==> src/rtl/time_display_scan.sv <==
// time_display_scan: BCD conversion and multiplexed 6-digit 7-segment drive
// for the binary clock core. A sequential double-dabble engine converts the
// hour, minute and seconds counts once per accepted frame. The scan lights
// one digit per slot, blanks a leading zero in the hour tens and blinks the
// whole display while time setting is active.
module time_display_scan #(
    parameter int SCAN_DIV  = 1,
    parameter int BLINK_DIV = 50
) (
    input  logic       clk_i,
    input  logic       reset_ni,
    input  logic [3:0] hour_i,
    input  logic [5:0] minute_i,
    input  logic [5:0] seconds_i,
    input  logic       time_set_i,
    output logic [6:0] seg_o,
    output logic       dp_o,
    output logic [5:0] digit_o
);

    localparam int SW = (SCAN_DIV > 1) ? $clog2(SCAN_DIV) : 1;
    localparam int BW = (BLINK_DIV > 1) ? $clog2(BLINK_DIV) : 1;
    localparam logic [SW-1:0] SCAN_LAST  = SW'(SCAN_DIV - 1);
    localparam logic [BW-1:0] BLINK_LAST = BW'(BLINK_DIV - 1);

    typedef enum logic [1:0] {
        ST_IDLE   = 2'd0,
        ST_SHIFT  = 2'd1,
        ST_COMMIT = 2'd2
    } state_t;

    // One double-dabble step on {tens, ones, binary}: adjust, then shift.
    function automatic logic [13:0] dd_step(input logic [13:0] sr_in);
        logic [13:0] adj;
        adj = sr_in;
        if (adj[13:10] >= 4'd5) begin
            adj[13:10] = adj[13:10] + 4'd3;
        end else begin
            adj[13:10] = adj[13:10];
        end
        if (adj[9:6] >= 4'd5) begin
            adj[9:6] = adj[9:6] + 4'd3;
        end else begin
            adj[9:6] = adj[9:6];
        end
        return {adj[12:0], 1'b0};
    endfunction

    // Segment pattern for a BCD digit, segments a..g on bits 0..6.
    function automatic logic [6:0] seven_seg(input logic [3:0] bcd);
        logic [6:0] pat;
        case (bcd)
            4'd0:    pat = 7'h3F;
            4'd1:    pat = 7'h06;
            4'd2:    pat = 7'h5B;
            4'd3:    pat = 7'h4F;
            4'd4:    pat = 7'h66;
            4'd5:    pat = 7'h6D;
            4'd6:    pat = 7'h7D;
            4'd7:    pat = 7'h07;
            4'd8:    pat = 7'h7F;
            4'd9:    pat = 7'h6F;
            default: pat = 7'h00;
        endcase
        return pat;
    endfunction

    logic [SW-1:0]     scan_cnt_r, scan_cnt_s;
    logic [2:0]        idx_r, idx_s;
    logic              frame_start_s;
    state_t            state_r, state_s;
    logic [2:0]        bit_cnt_r;
    logic              load_s, shift_s, commit_s;
    logic [13:0]       sr_h_r, sr_m_r, sr_s_r;
    logic [5:0][3:0]   disp_r;
    logic [BW-1:0]     blink_cnt_r, blink_cnt_s;
    logic              blank_r, blank_s;
    logic [3:0]        digit_val_s;
    logic [6:0]        seg_s;
    logic              dp_s;
    logic [5:0]        digit_s;

    // Scan slot counter and digit index advance.
    always_comb begin
        scan_cnt_s = scan_cnt_r;
        idx_s      = idx_r;
        if (scan_cnt_r == SCAN_LAST) begin
            scan_cnt_s = {SW{1'b0}};
            if (idx_r == 3'd5) begin
                idx_s = 3'd0;
            end else begin
                idx_s = idx_r + 3'd1;
            end
        end else begin
            scan_cnt_s = scan_cnt_r + SW'(1);
        end
        frame_start_s = (scan_cnt_r == SCAN_LAST) && (idx_r == 3'd5);
    end

    // Scan state registers.
    always_ff @(posedge clk_i or negedge reset_ni) begin
        if (!reset_ni) begin
            scan_cnt_r <= SCAN_LAST;
            idx_r      <= 3'd5;
        end else begin
            scan_cnt_r <= scan_cnt_s;
            idx_r      <= idx_s;
        end
    end

    // Converter FSM state register.
    always_ff @(posedge clk_i or negedge reset_ni) begin
        if (!reset_ni) begin
            state_r <= ST_IDLE;
        end else begin
            state_r <= state_s;
        end
    end

    // Converter next state: capture on frame start, six shifts, one commit.
    always_comb begin
        state_s = state_r;
        case (state_r)
            ST_IDLE: begin
                if (frame_start_s) begin
                    state_s = ST_SHIFT;
                end else begin
                    state_s = ST_IDLE;
                end
            end
            ST_SHIFT: begin
                if (bit_cnt_r == 3'd5) begin
                    state_s = ST_COMMIT;
                end else begin
                    state_s = ST_SHIFT;
                end
            end
            ST_COMMIT: state_s = ST_IDLE;
            default:   state_s = ST_IDLE;
        endcase
    end

    // Converter control strobes decoded from the current state.
    always_comb begin
        load_s   = (state_r == ST_IDLE) && frame_start_s;
        shift_s  = (state_r == ST_SHIFT);
        commit_s = (state_r == ST_COMMIT);
    end

    // Converter datapath: shadow capture, shifting and atomic commit.
    always_ff @(posedge clk_i or negedge reset_ni) begin
        if (!reset_ni) begin
            bit_cnt_r <= 3'd0;
            sr_h_r    <= 14'd0;
            sr_m_r    <= 14'd0;
            sr_s_r    <= 14'd0;
            disp_r    <= 24'd0;
        end else if (load_s) begin
            bit_cnt_r <= 3'd0;
            sr_h_r    <= {10'd0, hour_i};
            sr_m_r    <= {8'd0, minute_i};
            sr_s_r    <= {8'd0, seconds_i};
        end else if (shift_s) begin
            bit_cnt_r <= bit_cnt_r + 3'd1;
            sr_h_r    <= dd_step(sr_h_r);
            sr_m_r    <= dd_step(sr_m_r);
            sr_s_r    <= dd_step(sr_s_r);
        end else if (commit_s) begin
            disp_r <= {sr_h_r[13:10], sr_h_r[9:6],
                       sr_m_r[13:10], sr_m_r[9:6],
                       sr_s_r[13:10], sr_s_r[9:6]};
        end else begin
            bit_cnt_r <= bit_cnt_r;
        end
    end

    // Blink counter and phase; held visible while time setting is off.
    always_comb begin
        blink_cnt_s = blink_cnt_r;
        blank_s     = blank_r;
        if (!time_set_i) begin
            blink_cnt_s = {BW{1'b0}};
            blank_s     = 1'b0;
        end else if (blink_cnt_r == BLINK_LAST) begin
            blink_cnt_s = {BW{1'b0}};
            blank_s     = ~blank_r;
        end else begin
            blink_cnt_s = blink_cnt_r + BW'(1);
        end
    end

    // Blink state registers.
    always_ff @(posedge clk_i or negedge reset_ni) begin
        if (!reset_ni) begin
            blink_cnt_r <= {BW{1'b0}};
            blank_r     <= 1'b0;
        end else begin
            blink_cnt_r <= blink_cnt_s;
            blank_r     <= blank_s;
        end
    end

    // Display drive for the digit about to be selected.
    always_comb begin
        digit_s     = 6'd0;
        digit_val_s = 4'd0;
        case (idx_s)
            3'd0:    begin digit_s = 6'b000001; digit_val_s = disp_r[0]; end
            3'd1:    begin digit_s = 6'b000010; digit_val_s = disp_r[1]; end
            3'd2:    begin digit_s = 6'b000100; digit_val_s = disp_r[2]; end
            3'd3:    begin digit_s = 6'b001000; digit_val_s = disp_r[3]; end
            3'd4:    begin digit_s = 6'b010000; digit_val_s = disp_r[4]; end
            3'd5:    begin digit_s = 6'b100000; digit_val_s = disp_r[5]; end
            default: begin digit_s = 6'b000000; digit_val_s = 4'd0; end
        endcase
        seg_s = seven_seg(digit_val_s);
        dp_s  = (idx_s == 3'd2) || (idx_s == 3'd4);
        if ((idx_s == 3'd5) && (digit_val_s == 4'd0)) begin
            seg_s = 7'h00;
        end else begin
            seg_s = seg_s;
        end
        if (blank_s) begin
            seg_s = 7'h00;
            dp_s  = 1'b0;
        end else begin
            dp_s = dp_s;
        end
    end

    // Registered display outputs.
    always_ff @(posedge clk_i or negedge reset_ni) begin
        if (!reset_ni) begin
            seg_o   <= 7'h00;
            dp_o    <= 1'b0;
            digit_o <= 6'd0;
        end else begin
            seg_o   <= seg_s;
            dp_o    <= dp_s;
            digit_o <= digit_s;
        end
    end

endmodule
==> config.mk <==
export PLATFORM = asap7
export DESIGN_NAME = time_display_scan
export DESIGN_NICKNAME = d
export VERILOG_FILES = /design/src/rtl/time_display_scan.sv
export SDC_FILE = /design/constraint.sdc
export NUM_CORES = 1
export LEC_CHECK = 0
export ABC_AREA = 1
export BUFFER_PORTS_ARGS = -buffer_cell BUFx3_ASAP7_75t_R
export CAP_MARGIN = 25
export CELL_PAD_IN_SITES_DETAIL_PLACEMENT = 1
export CELL_PAD_IN_SITES_GLOBAL_PLACEMENT = 2
export CORE_MARGIN = 1.2
export CORE_UTILIZATION = 35
export CORNER = BC
export DETAILED_ROUTE_END_ITERATION = 8
export HOLD_SLACK_MARGIN = 2.0
export PLACE_DENSITY = 0.71
export SYNTH_ARGS = -nofsm -noshare
export SYNTH_HDL_FRONTEND = slang
export SYNTH_SLANG_ARGS = --single-unit
==> constraint.sdc <==
# times in ps, capacitances in fF
create_clock -name clk_i -period 350 [get_ports clk_i]
set_input_delay 70 -clock clk_i [delete_from_list [all_inputs] [get_ports clk_i]]
set_output_delay 70 -clock clk_i [all_outputs]
set_load 1 [all_outputs]
[Word level (Yosys, flattened, before mapping)]
Memory sizes are Yosys's and may differ from the RTL's.
Cells that the tools add are included.
Storage, ports and cells
  bits in registers: 96
  memory bits (read-only): 112
  input port bits: 19
  output and inout port bits: 14
  word-level logic and storage cells: 87
  memories kept: 1
Operators by class
  $add $sub $neg: 10
  magnitude comparators: 6
  equality and inequality tests: 10
  mux-type cells: 29
  bitwise operators: 4
  reductions and logical operators: 9
Memories
  (no name shown): depth 16, bits a word 7, rd ports 1, clocked after memory_dff 0, write ports 0, RTL line 52  | case (bcd)
Operator list (number)
  two-way mux 14 bit: 6
  case mux 6 bit (6 select lines): 1
  >= comparator 4 x 3 -> 1 bit (second input constant): 6
  case mux 4 bit (6 select lines): 1
  two-way mux 3 bit: 7
  two-way mux 7 bit: 2
  adder 4 x 2 -> 4 bit (second input constant): 3
  == test 3 bit (second input constant): 4
  two-way mux 4 bit: 3
  two-way mux 6 bit: 2
  adder 3 x 2 -> 3 bit (second input constant): 3
  adder 3 x 1 -> 3 bit (second input constant): 2
  adder 6 x 1 -> 6 bit (second input constant): 1
  == test 3 x 2 -> 1 bit (second input constant): 2
  == test 6 bit (second input constant): 1
  two-way mux 1 bit: 5
  zero test 4 bit: 1
  inverter 1 bit: 4
  case mux 2 bit (2 select lines): 1
  == test 3 x 1 -> 1 bit (second input constant): 1
  logical AND 1 bit: 3
  zero test 3 bit: 1
  AND reduction 3 bit: 1
  == test 2 x 1 -> 1 bit (second input constant): 1
  other kinds (6): 6

[Depth between registers and ports, before layout]
Gate-level depths: netlist (run 1).
  word-level depth: 9
  depth in mapped cells: 11
  depth with buffers taken out: 11

[Worst setup path after synthesis (run 1)]
OpenSTA, ideal clock, no wires.
  path type: flip-flop to flip-flop
  start: reg idx_r[1]
  end: reg seg_o[1]
  setup time: 15.5 ps
  arrival: 197.0 ps
  required time: 334.5 ps
  path slack: 137.5 ps
  stages on the path, launching flop included: 10
  buffers on the path: 2
  clock period less this slack: 212.5 ps
  cell sequence: DFFASRHQNx1 -> BUFx12f -> AND3x1 -> BUFx6f -> AOI21x1 -> NAND3x2 -> INVx6 -> NAND2x2 -> OAI21x1 -> AOI21x1
On the way
  cells in the longest elaborated chain, start to end: 9
  elaborated cells on any way between the ends: 16
Ends and longest elaborated chain
  start: declaration: RTL line 69  | logic [2:0] idx_r, idx_s;
  start signal: assignment: RTL line 107  | idx_r <= idx_s;
  adder 3 x 1 -> 3 bit / == test 3 bit (equally long branches): RTL line 92, 89
  two-way mux 3 bit: RTL line 89  | if (idx_r == 3'd5) begin
  two-way mux 3 bit *: RTL line 87  | if (scan_cnt_r == SCAN_LAST) begin
  parallel branches: the longest is 4 deep, another holds memory (16 x 7 bit)
  two-way mux 7 bit *: RTL line 218  | if ((idx_s == 3'd5) && (digit_val_s == 4'd0)) begin
  two-way mux 7 bit *: RTL line 223  | if (blank_s) begin
  net seg_s[1]: RTL line 79  | logic [6:0] seg_s;
  end signal: assignment: RTL line 238  | seg_o <= seg_s;
  end: declaration: RTL line 16  | output logic [6:0] seg_o,
Mark *: on every way through the listed nets, which the timed path passes.
A chain may end at the register's enable or synchronous reset.

[Final worst setup path (run 1)]
  start: reg idx_r[0]
  end: reg bit_cnt_r[1]
On the way
  cells in the longest elaborated chain, start to end: 4
  elaborated cells on any way between the ends: 5
Ends and longest elaborated chain
  == test 3 bit *: RTL line 97  | frame_start_s = (scan_cnt_r == SCAN_LAST) && (idx_r == 3'd5);
  logical AND 1 bit *: RTL line 97
  logical AND 1 bit *: RTL line 145  | load_s = (state_r == ST_IDLE) && frame_start_s;
  two-way mux 3 bit / nonzero test 2 bit (equally long branches)
  end signal: assignment: RTL line 164  | bit_cnt_r <= bit_cnt_r + 3'd1;
  end signal: assignment: RTL line 173  | bit_cnt_r <= bit_cnt_r;
  end: declaration: RTL line 72  | logic [2:0] bit_cnt_r;
Every way passes the cells marked *; elsewhere a longest branch is shown, timed or not.

==> results by group, run 1 <==
Outcome
  • Outcome: finished, final reports clean

STA
  • Setup TNS: 0 ps
  • Final period demand of the worst path: around 250 ps
  • Worst rel slew slack: a little over half
  • Max Freq: a little under 4000 MHz
  • Unrepaired setup endpoints after global routing: false
  • Worst Tran Pin Value: between 150 and 200 ps
  • Final Hold Viols: 0
  • Final Cycle Share: about 72%
  • Max-slew violations: 0
  • Final setup fails: 0
  • Clock Skew: about 3.9 ps

Setup path
  • Crit path max-delay family: simple AND/OR/NAND/NOR gates
  • Critical R2R Launch: idx_r[0]
  • R2r worst-path depth: 7
  • CP max-delay cell: AND4x2
  • CP most frequent cell: AO21x1
  • Crit path max fanout: 33
  • Max stage delay on crit path: between 40 and 50 ps
  • Critical Path Start: idx_r[0]
  • Required time of the critical path: 395 ps
  • CP arrival: ~300 ps
  • Startpoint types: flop
  • CP Class: flop to flop
  • RR Endpoint: bit_cnt_r[1]
  • Worst-path cell chain: BUFx3 -> NOR2x2 -> AND4x2 -> NOR2x1 -> BUFx6f -> AO21x1 -> AO21x1
  • Setup slack, reg-to-reg: 97 ps
  • Number of buffers and inverters on the critical path: 2
  • Worst setup EP type: flop

Hold path
  • Worst Hold Path EP: blink_cnt_r[3]
  • Min-delay src: time_set_i
  • Hold Crit Depth: 2
  • Min-Delay Path Class: primary input to flop

CTS
  • Max clock buf depth: 2
  • Post-CTS setup buffer count: 0
  • Clock transition at path regs: just over 20 ps
  • CTS Hold Buffers Added: 0
  • CTS H-tree lvls: 3
  • Worst skew pair latency: ~50 ps
  • Inserted Clock Buffers: 9
  • Post-CTS Resized: 0
  • CTS root buffer: BUFx4
  • CTS Sinks: 95
  • CTS tree: built

Power and ir drop
  • Maximum vdd drop: about 0.0021 V
  • Total power divided by cell area: ~9000 nW/um2
  • Leak pwr: between 30 and 40 nW

Global routing
  • GR Overflow Total: 0
  • Vias in the first global route: between 4000 and 5000
  • Largest net degree at the start of global routing: 50
  • First-pass GRT wire length: roughly 2200 um
  • GRT Overall Usage: 5.94%

Die
  • Core Box Area: 202 um2
  • Row count: 52
  • Die ar.: around 280 um2
  • Die W: between 15 and 20 um
  • Die height: about 17 um
  • IO Pins: 33
  • Initial core utilization: 36.1%

Detailed routing
  • First-pass DRT Iterations: 4
  • Top sig layer: M5
  • Vias per cell: approximately 6.3
  • Wl on M2: roughly 540 um
  • Wirelength per Cell: around 1.8 um
  • Drt total wl: 1310 um
  • DRT iter0 DRCs: 86
  • M4 Routed Length: slightly below 80 um
  • Via count: 4528
  • DRC Markers: 0
  • Antenna Nets Post-Route: 0
  • DR WL M3: 677 um

Logic synthesis
  • Synthesized instance count: roughly 490
  • Ys async rst share: 100%
  • Mapped Area: approximately 73 um2
  • Post-synth top area cell: DFFASRHQNx1
  • Share of the synthesized area in the top cell type: 49.4%
  • Cell variety after synth: 36
  • Post-synth top cells: DFFASRHQNx1, INVx1, NOR2x1
  • Synth top area cells: DFFASRHQNx1, INVx1, NOR2x1
  • Seq cells post-synth: 95
  • Ys flop type: DFFASRHQNx1
  • Avg Cell Area, Syn: 0.148 um2
  • YS warnings: 1
  • Register area share after synthesis: roughly 49%

Final layout
  • Area growth from synthesis to final layout: 13.9%
  • Fraction of layout cells with a size suffix above 1: a little under a fifth
  • Ant diodes: 0
  • Nets: ~630
  • Number of filler cells placed in the layout: 1251
  • Finished Core Util: between 40% and 50%

Placed design
  • Gp weighted congestion: approximately 0.54
  • # port buffers: 32
  • Post-DP HPWL: 945 um

Run
  • Max Cap Viol: 0
==> flip-flops by register name, indices dropped and copies added, names as in the netlist <==
signal       flops
sr_m_r          14
blank_r          1
bit_cnt_r        3
digit_o          6
disp_r          24
blink_cnt_r      6
sr_s_r          14
dp_o             1
sr_h_r          14
seg_o            7
idx_r            3
state_r          2
==> cells in the final DEF, fill, tap and decap left out, drive strengths merged, types with 6 or more instances in the layout <==
cell type    n
INV        102
DFFASRHQN   95
TIEHI       95
BUF         53
NOR2        49
NAND2       47
AO21        38
AO32        26
AND3        18
AND2        12
OAI21       12
OA21        12
AO221       12
NAND3       12
AOI21        9
XOR2         7
NOR3         7
AO22         6
==> metal layers <==
metal / vias to the layer above / track usage [%]
M3: 144 / 12.4
M1: 1752 / -
M4: 17 / 1.86
M6: 0 / 0
M5: 0 / 1.40
M2: 2615 / 13.2
M7: - / 0
==> final cells by class <==
class                   instances  area, um2  share of cell area, %
flip-flops and latches         95       36.0                   43.4
multi-input cells             275       30.0                   36.2
inverters                      99       4.61                   5.55
tie cells                      95       4.16                   5.01
repair buffers                 40       3.62                   4.36
well taps                     104       3.03                   3.66
clock buffers                  13       1.31                   1.58
clock inverters                 3      0.219                  0.264
==> worst max-delay path by stage <==
stage / end / slack (ps) / cells after the start
after floorplan: seg_o[1] / 138 / 9
after detailed placement: seg_o[5] / 101 / 9
after global placement: seg_o[1] / 105 / 9
after global routing: seg_o[1] / 88 / 9
final: bit_cnt_r[1] / 97 / 7
after CTS: seg_o[5] / 98 / 9
==> worst reg2reg max path, stage by stage, from the launching register on <==
cell and delay [ps]:
DFFASRHQNx1 41, BUFx3 27, NOR2x2 20, AND4x2 47
NOR2x1 42, BUFx6f 30, AO21x1 28, AO21x1 16
==> logic make-up (layout without fill, tap and decap cells) <==
group	count (synthesis)	in the layout	share of synthesized area (%)
simple gates	150	150	21.7
buf+inv	120	155	9.31
compound gates	117	117	17.7
flops	95	95	49.4
xor+xnor	8	8	1.76
other cells	1	95	0.0600
==> power by group <==
part	switching [W]	internal, W	leakage, nW	total (W)
clock network	0.000136	0.0000898	1.11	0.000226
logic	0.0000992	0.0000746	26.4	0.000174
registers	0.0000210	0.000319	10.5	0.000340
==> stage by stage <==
step	hold WS [ps]	cell area [um2]	setup WS (ps)	power [W]	std cells
6_report	29.4	83.0	96.7	0.000740	724
5_1_grt	26.3	83.0	88.0	0.000772	724
4_1_cts	27.4	83.0	98.0	0.000749	724
3_5_place_dp	45.9	81.4	101	0.000524	708
3_3_place_gp	45.7	81.4	105	0.000522	708
2_1_floorplan	38.0	77.0	138	0.000487	585
No activity file was read; power rests on OpenSTA's default activity.
==> run 2, diff against run 1 <==
- clock period: 350 -> 240 ps (I/O delays scaled with it)
==> results by group, run 2 (synthesized netlist as in run 1, its figures left out) <==
Hold path
  • Min-Delay Path Class: primary input to flop (unchanged)

Final layout
  • Nets: 641 (was 634)
  • Area growth from synthesis to final layout: 15.1% (was 13.9%)
  • Largest register FFs: 24 (unchanged)
  • Most frequent cells in the layout: INVx1, DFFASRHQNx1, TIEHIx1, BUFx3, NOR2x1 (was INVx1, DFFASRHQNx1, TIEHIx1, NOR2x1, NAND2x1)
  • Fraction of layout cells with a size suffix above 1: 19.1% (was 18.2%)
  • Biggest register: disp_r (unchanged)
  • Ant diodes: 0 (unchanged)
  • Register area: 36.0 um2 (unchanged)
  • Number of filler cells placed in the layout: 1251 (unchanged)
  • Multi-input gate area: 30.0 um2 (unchanged)
  • Finished Core Util: 41.6% (was 41.1%)

CTS
  • Post-CTS Resized: 0 (unchanged)
  • CTS root buffer: BUFx4 (unchanged)
  • Max clock buf depth: 2 (unchanged)
  • CTS H-tree lvls: 3 (unchanged)
  • Clock transition at path regs: 22 ps (was 21 ps)
  • CTS tree: built (unchanged)
  • Worst skew pair latency: 50 ps (about the same)
  • CTS Sinks: 95 (unchanged)
  • Inserted Clock Buffers: 9 (unchanged)

STA
  • Final Hold Viols: 0 (unchanged)
  • Final period demand of the worst path: 221 ps (was 253 ps)
  • Max Freq: 4520 MHz (was 3950 MHz)
  • Worst rel slew slack: 78.0% (was 52.6%)
  • Clock Skew: 3.34 ps (was 3.86 ps)
  • Final setup fails: 0 (unchanged)
  • Worst Tran Pin Value: 70.4 ps (was 152 ps)
  • Final WS setup: 18.8 ps (was 96.7 ps)
  • Unrepaired setup endpoints after global routing: false (unchanged)
  • Setup TNS: 0 ps (unchanged)
  • Final Cycle Share: 92.1% (was 72.4%)
  • Max-slew violations: 0 (unchanged)

Outcome
  • Outcome: finished, final reports clean (unchanged)

Detailed routing
  • Wl on M2: 558 um (was 539 um)
  • Via count: 4622 (was 4528)
  • M4 Routed Length: 81 um (was 77 um)
  • Antenna Nets Post-Route: 0 (unchanged)
  • DRT iter0 DRCs: 114 (was 86)
  • Vias per cell: 6.32 (was 6.25)
  • Drt total wl: 1340 um (was 1310 um)
  • DRC Markers: 0 (unchanged)
  • First-pass DRT Iterations: 4 (unchanged)
  • Wirelength per Cell: 1.83 um (was 1.81 um)
  • DR WL M3: 669 um (was 677 um)

Setup path
  • Max stage delay on crit path: 48 ps (was 46 ps)
  • Worst setup EP type: flop (unchanged)
  • Startpoint types: flop (unchanged)
  • Worst-path cell chain: BUFx6f -> INVx4 -> NOR2x2 -> NAND2x1 -> OAI21x1 -> NOR2x2 -> NAND2x2 -> AOI21x1 -> NAND2x1 -> NOR2x1 -> NOR3x1 (was BUFx3 -> NOR2x2 -> AND4x2 -> NOR2x1 -> BUFx6f -> AO21x1 -> AO21x1)
  • CP arrival: 257 ps (was 299 ps)
  • CP max-delay cell: DFFASRHQNx1 (was AND4x2)
  • Required time of the critical path: 275 ps (was 395 ps)
  • Crit path max fanout: 8 (was 33)
  • CP Class: flop to flop (unchanged)

Die
  • Row count: 52 (unchanged)
  • IO Pins: 33 (unchanged)
  • Die ar.: 283 um2 (unchanged)
  • Initial core utilization: 36.1% (unchanged)
  • Die W: 16.8 um (unchanged)
  • Die height: 16.8 um (unchanged)
  • Core Box Area: 202 um2 (unchanged)

Global routing
  • First-pass GRT wire length: 2240 um (was 2190 um)
  • Largest net degree at the start of global routing: 49 (was 50)
  • GR Overflow Total: 0 (unchanged)
  • Vias in the first global route: 4530 (was 4547)
  • GRT Overall Usage: 6.06% (was 5.94%)

Power and ir drop
  • Switching portion of total power: 35.5% (was 34.7%)
  • Sequential share of power: 45.3% (was 46.0%)
  • Pint: 0.000706 W (was 0.000484 W)
  • Total power divided by cell area: 13100 nW/um2 (was 8920 nW/um2)
  • Leak pwr: 39.2 nW (was 38.0 nW)
  • Maximum vdd drop: 0.00349 V (was 0.00209 V)
  • Net Sw Power: 0.000388 W (was 0.000257 W)
  • Clock power share: 31.4% (was 30.6%)
  • Combinational cell fraction of total power: 23.3% (was 23.5%)

Placed design
  • Gp weighted congestion: 0.541 (about the same)
  • DP Worst Slack: 23.3 ps (was 101 ps)
  • # port buffers: 32 (unchanged)
  • Post-DP HPWL: 996 um (was 945 um)

Run
  • Max Cap Viol: 0 (unchanged)
-- run 2: final timing paths --
| kind | startpoint | endpoint | slack [ps] | cells after the start |
|---|---|---|---|---|
| worst max-delay path | idx_r[0] | seg_o[3] | 19 | 11 |
| worst min-delay path | time_set_i | blink_cnt_r[3] | 8 | 2 |
| worst max register to register | idx_r[0] | seg_o[3] | 19 | 11 |
| worst min register to register | idx_r[0] | idx_r[0] | 34 | 0 |
| max in group asynchronous | reset_ni | sr_m_r[8] | 162 | 3 |
| min in group asynchronous | reset_ni | disp_r[7] | 16 | 2 |
-- run 2: area by class of cell --
class | instances | share of cell area (%)
timing repair buffer | 47 | 5.24
sequential | 95 | 43.0
inverter | 99 | 5.50
multi-input combinational | 275 | 35.8
tie | 95 | 4.96
clock inverter | 4 | 0.435
tap | 104 | 3.62
clock buffer | 12 | 1.48
-- run 2: critical path, delay by kind of cell (launching register included) --
kind            cells  cell delay (ps)
compound gates      2               32
buf+inv             2               32
simple gates        7               92
flops               1               48
-- run 2: layer usage --
metal,vias up,share of wire (%),global-route usage (%)
M5,0,1.9,1.70
M3,183,50,12.2
M7,-,0,0
M6,0,0,0
M2,2653,42,14.2
M1,1766,-,-
M4,20,6.1,1.53
-- run 2: power groups by stage --
| stage | logic [W] | registers, W | clock network, W |
|---|---|---|---|
| floorplan | 0.000204 | 0.000506 | 0 |
| global placement | 0.000253 | 0.000510 | 0 |
| detailed placement | 0.000256 | 0.000510 | 0 |
| CTS | 0.000256 | 0.000497 | 0.000350 |
| global route | 0.000271 | 0.000499 | 0.000370 |
| finish | 0.000255 | 0.000496 | 0.000344 |
-- run 2: what timing repair did --
action,in CTS,in global routing
hold buffers,0,1
setup buffers,0,0
setup endpoints to repair,0,0
endpoints found under the hold margin,0,5
-- run 2: per-stage QoR --
stage	hold WS, ps	cell area [um2]	total power (W)	cells
final	7.55	83.8	0.00109	731
after global routing	4.11	83.8	0.00114	731
after CTS	2.41	83.7	0.00110	730
after detailed placement	33.5	82.1	0.000765	714
after global placement	33.5	82.1	0.000762	714
after floorplan	22.2	77.0	0.000710	585
==> run 3, diff against run 2 <==
- SETUP_SLACK_MARGIN: default -> 40.0
==> results by group, run 3 (synthesized netlist as in run 1, its figures left out) <==
Power and ir drop
  • Leak pwr: 44.2 nW (was 39.2 nW)
  • Tot Pwr: 0.00118 W (was 0.00109 W)
  • Total power divided by cell area: 13400 nW/um2 (was 13100 nW/um2)
  • Maximum vdd drop: 0.00436 V (was 0.00349 V)

STA
  • Unrepaired setup endpoints after global routing: true (was false)
  • Worst Tran Pin Value: 121 ps (was 70.4 ps)
  • Max-slew violations: 0 (unchanged)
  • Worst rel slew slack: 62.1% (was 78.0%)
  • Final Hold Viols: 0 (unchanged)
  • Final Cycle Share: 89.3% (was 92.1%)
  • Final setup fails: 0 (unchanged)
  • Max Freq: 4660 MHz (was 4520 MHz)
  • Final period demand of the worst path: 214 ps (was 221 ps)
  • Setup TNS: 0 ps (unchanged)
  • Clock Skew: 4.60 ps (was 3.34 ps)

Detailed routing
  • Via count: 4744 (was 4622)
  • Wirelength per Cell: 1.88 um (was 1.83 um)
  • M4 Routed Length: 63 um (was 81 um)
  • DR WL M3: 761 um (was 669 um)
  • Antenna Nets Post-Route: 0 (unchanged)
  • DRT iter0 DRCs: 101 (was 114)
  • First-pass DRT Iterations: 3 (was 4)
  • DRC Markers: 0 (unchanged)
  • Drt total wl: 1430 um (was 1340 um)
  • Wl on M2: 583 um (was 558 um)
  • Vias per cell: 6.23 (was 6.32)

Setup path
  • CP most frequent cell: NAND2x2
  • Max stage delay on crit path: 53 ps (was 48 ps)
  • Crit path max fanout: 6 (was 8)
  • CP arrival: 251 ps (was 257 ps)
  • R2r worst-path depth: 11 (unchanged)
  • CP Class: flop to flop (unchanged)
  • Startpoint types: flop (unchanged)
  • Required time of the critical path: 276 ps (was 275 ps)
  • CP max-delay cell: DFFASRHQNx1 (unchanged)
  • Worst-path cell chain: BUFx6f -> NAND2x2 -> NOR2x2 -> NAND2x2 -> NAND2x2 -> NOR2x2 -> NAND2x2 -> NOR2x2 -> AO21x1 -> NAND2x1 -> NOR2x1 (was BUFx6f -> INVx4 -> NOR2x2 -> NAND2x1 -> OAI21x1 -> NOR2x2 -> NAND2x2 -> AOI21x1 -> NAND2x1 -> NOR2x1 -> NOR3x1)
  • Worst setup EP type: flop (unchanged)

CTS
  • Inserted Clock Buffers: 9 (unchanged)
  • CTS Hold Buffers Added: 0 (unchanged)
  • Clock transition at path regs: 24 ps (was 22 ps)
  • CTS Sinks: 95 (unchanged)
  • Max clock buf depth: 2 (unchanged)
  • CTS H-tree lvls: 3 (unchanged)
  • CTS root buffer: BUFx4 (unchanged)
  • Worst skew pair latency: 50 ps (about the same)
  • CTS tree: built (unchanged)

Placed design
  • Post-DP HPWL: 1020 um (was 996 um)
  • # placed instances: 715 (was 714)
  • # port buffers: 32 (unchanged)
  • Gp weighted congestion: 0.528 (was 0.541)

Hold path
  • Min-Delay Path Class: primary input to flop (unchanged)
  • Hold Crit Depth: 2 (unchanged)

Final layout
  • Fraction of layout cells with a size suffix above 1: 24.0% (was 19.1%)
  • Most frequent cells in the layout: DFFASRHQNx1, TIEHIx1, INVx1, BUFx3 (was INVx1, DFFASRHQNx1, TIEHIx1, BUFx3, NOR2x1)
  • Layout Cells excl Fill: 762 (was 731)
  • Nets: 672 (was 641)
  • Largest register FFs: 24 (unchanged)
  • Biggest register: disp_r (unchanged)
  • Ant diodes: 0 (unchanged)
  • Area growth from synthesis to final layout: 20.3% (was 15.1%)

Global routing
  • Largest net degree at the start of global routing: 49 (unchanged)
  • GRT Overall Usage: 6.39% (was 6.06%)
  • First-pass GRT wire length: 2360 um (was 2240 um)
  • Vias in the first global route: 4847 (was 4530)
  • GR Overflow Total: 0 (unchanged)

Die
  • Row count: 52 (unchanged)
  • Die ar.: 283 um2 (unchanged)
  • Die height: 16.8 um (unchanged)
  • IO Pins: 33 (unchanged)
  • Die W: 16.8 um (unchanged)
  • Core Box Area: 202 um2 (unchanged)
  • Initial core utilization: 36.1% (unchanged)

Run
  • Max Cap Viol: 0 (unchanged)

Outcome
  • Outcome: finished, final reports clean (unchanged)
[run 3: cell types whose count changed in the layout (fill, tap and decap cells not counted), moves of 2 or more]
cell | before | now
BUFx12 | 0 | 3
INVx1 | 95 | 93
NOR2x2 | 9 | 11
NOR2x1 | 40 | 38
BUFx3 | 41 | 64
BUFx6f | 5 | 10
BUFx4f | 0 | 2
[run 3: final timing paths]
kind / startpoint / endpoint / slack, ps
worst min register to register: sr_h_r[0] / sr_h_r[0] / 47
worst min-delay path: time_set_i / blink_cnt_r[3] / 7
worst max-delay path: idx_r[1] / seg_o[4] / 26
worst max register to register: idx_r[1] / seg_o[4] / 26
max in group asynchronous: reset_ni / sr_s_r[5] / 157
min in group asynchronous: reset_ni / blink_cnt_r[1] / 7
[run 3: worst max-delay path, delay by kind of cell, from the launching register on]
| family | cells | cell delay, ps |
|---|---|---|
| DFF | 1 | 53 |
| AOI/OAI and AO/OA | 1 | 16 |
| and+or+nand+nor | 9 | 108 |
| buffers and inverters | 1 | 21 |
[run 3: routing by layer]
layer / track usage [%] / vias to the layer above / part of all wire [%]
M7: 0 / - / 0
M6: 0 / 0 / 0
M5: 1.43 / 0 / 1.8
M4: 1.55 / 23 / 4.4
M3: 13.7 / 134 / 53
M2: 14.2 / 2759 / 41
M1: - / 1828 / -
[run 3: power by group]
part / switching, W / leakage, nW / internal [W]
Sequential: 0.0000310 / 10.5 / 0.000465
Combinational: 0.000150 / 32.1 / 0.000127
Clock: 0.000218 / 1.66 / 0.000187
[run 3: area by class of cell]
cell class | instances | area [um2]
Tie cell | 95 | 4.16
Clock inverter | 4 | 0.379
Multi-Input combinational cell | 275 | 30.3
Sequential cell | 95 | 36.0
Fill cell | 1252 | 114
Timing Repair Buffer | 78 | 7.44
Clock buffer | 12 | 1.62
Tap cell | 104 | 3.03
Inverter | 99 | 4.65
[run 3: per-stage QoR]
step | cell area (um2) | hold WS [ps] | setup WS [ps] | util [%]
after global placement | 82.2 | 45.8 | 23.6 | 40.7
after floorplan | 77.0 | 22.2 | 28.6 | -
after global routing | 87.6 | 3.72 | 19.2 | 43.4
after CTS | 86.5 | 5.18 | 26.8 | 42.9
final | 87.6 | 6.54 | 25.6 | 43.4
after detailed placement | 82.2 | 46.2 | 19.4 | 40.7
[run 3: timing repair]
item,4_1_cts,5_1_grt
pin swaps,22,15
resized for setup,14,4
endpoints found under the setup margin,45,18
cloned,0,2
setup buffers,20,9
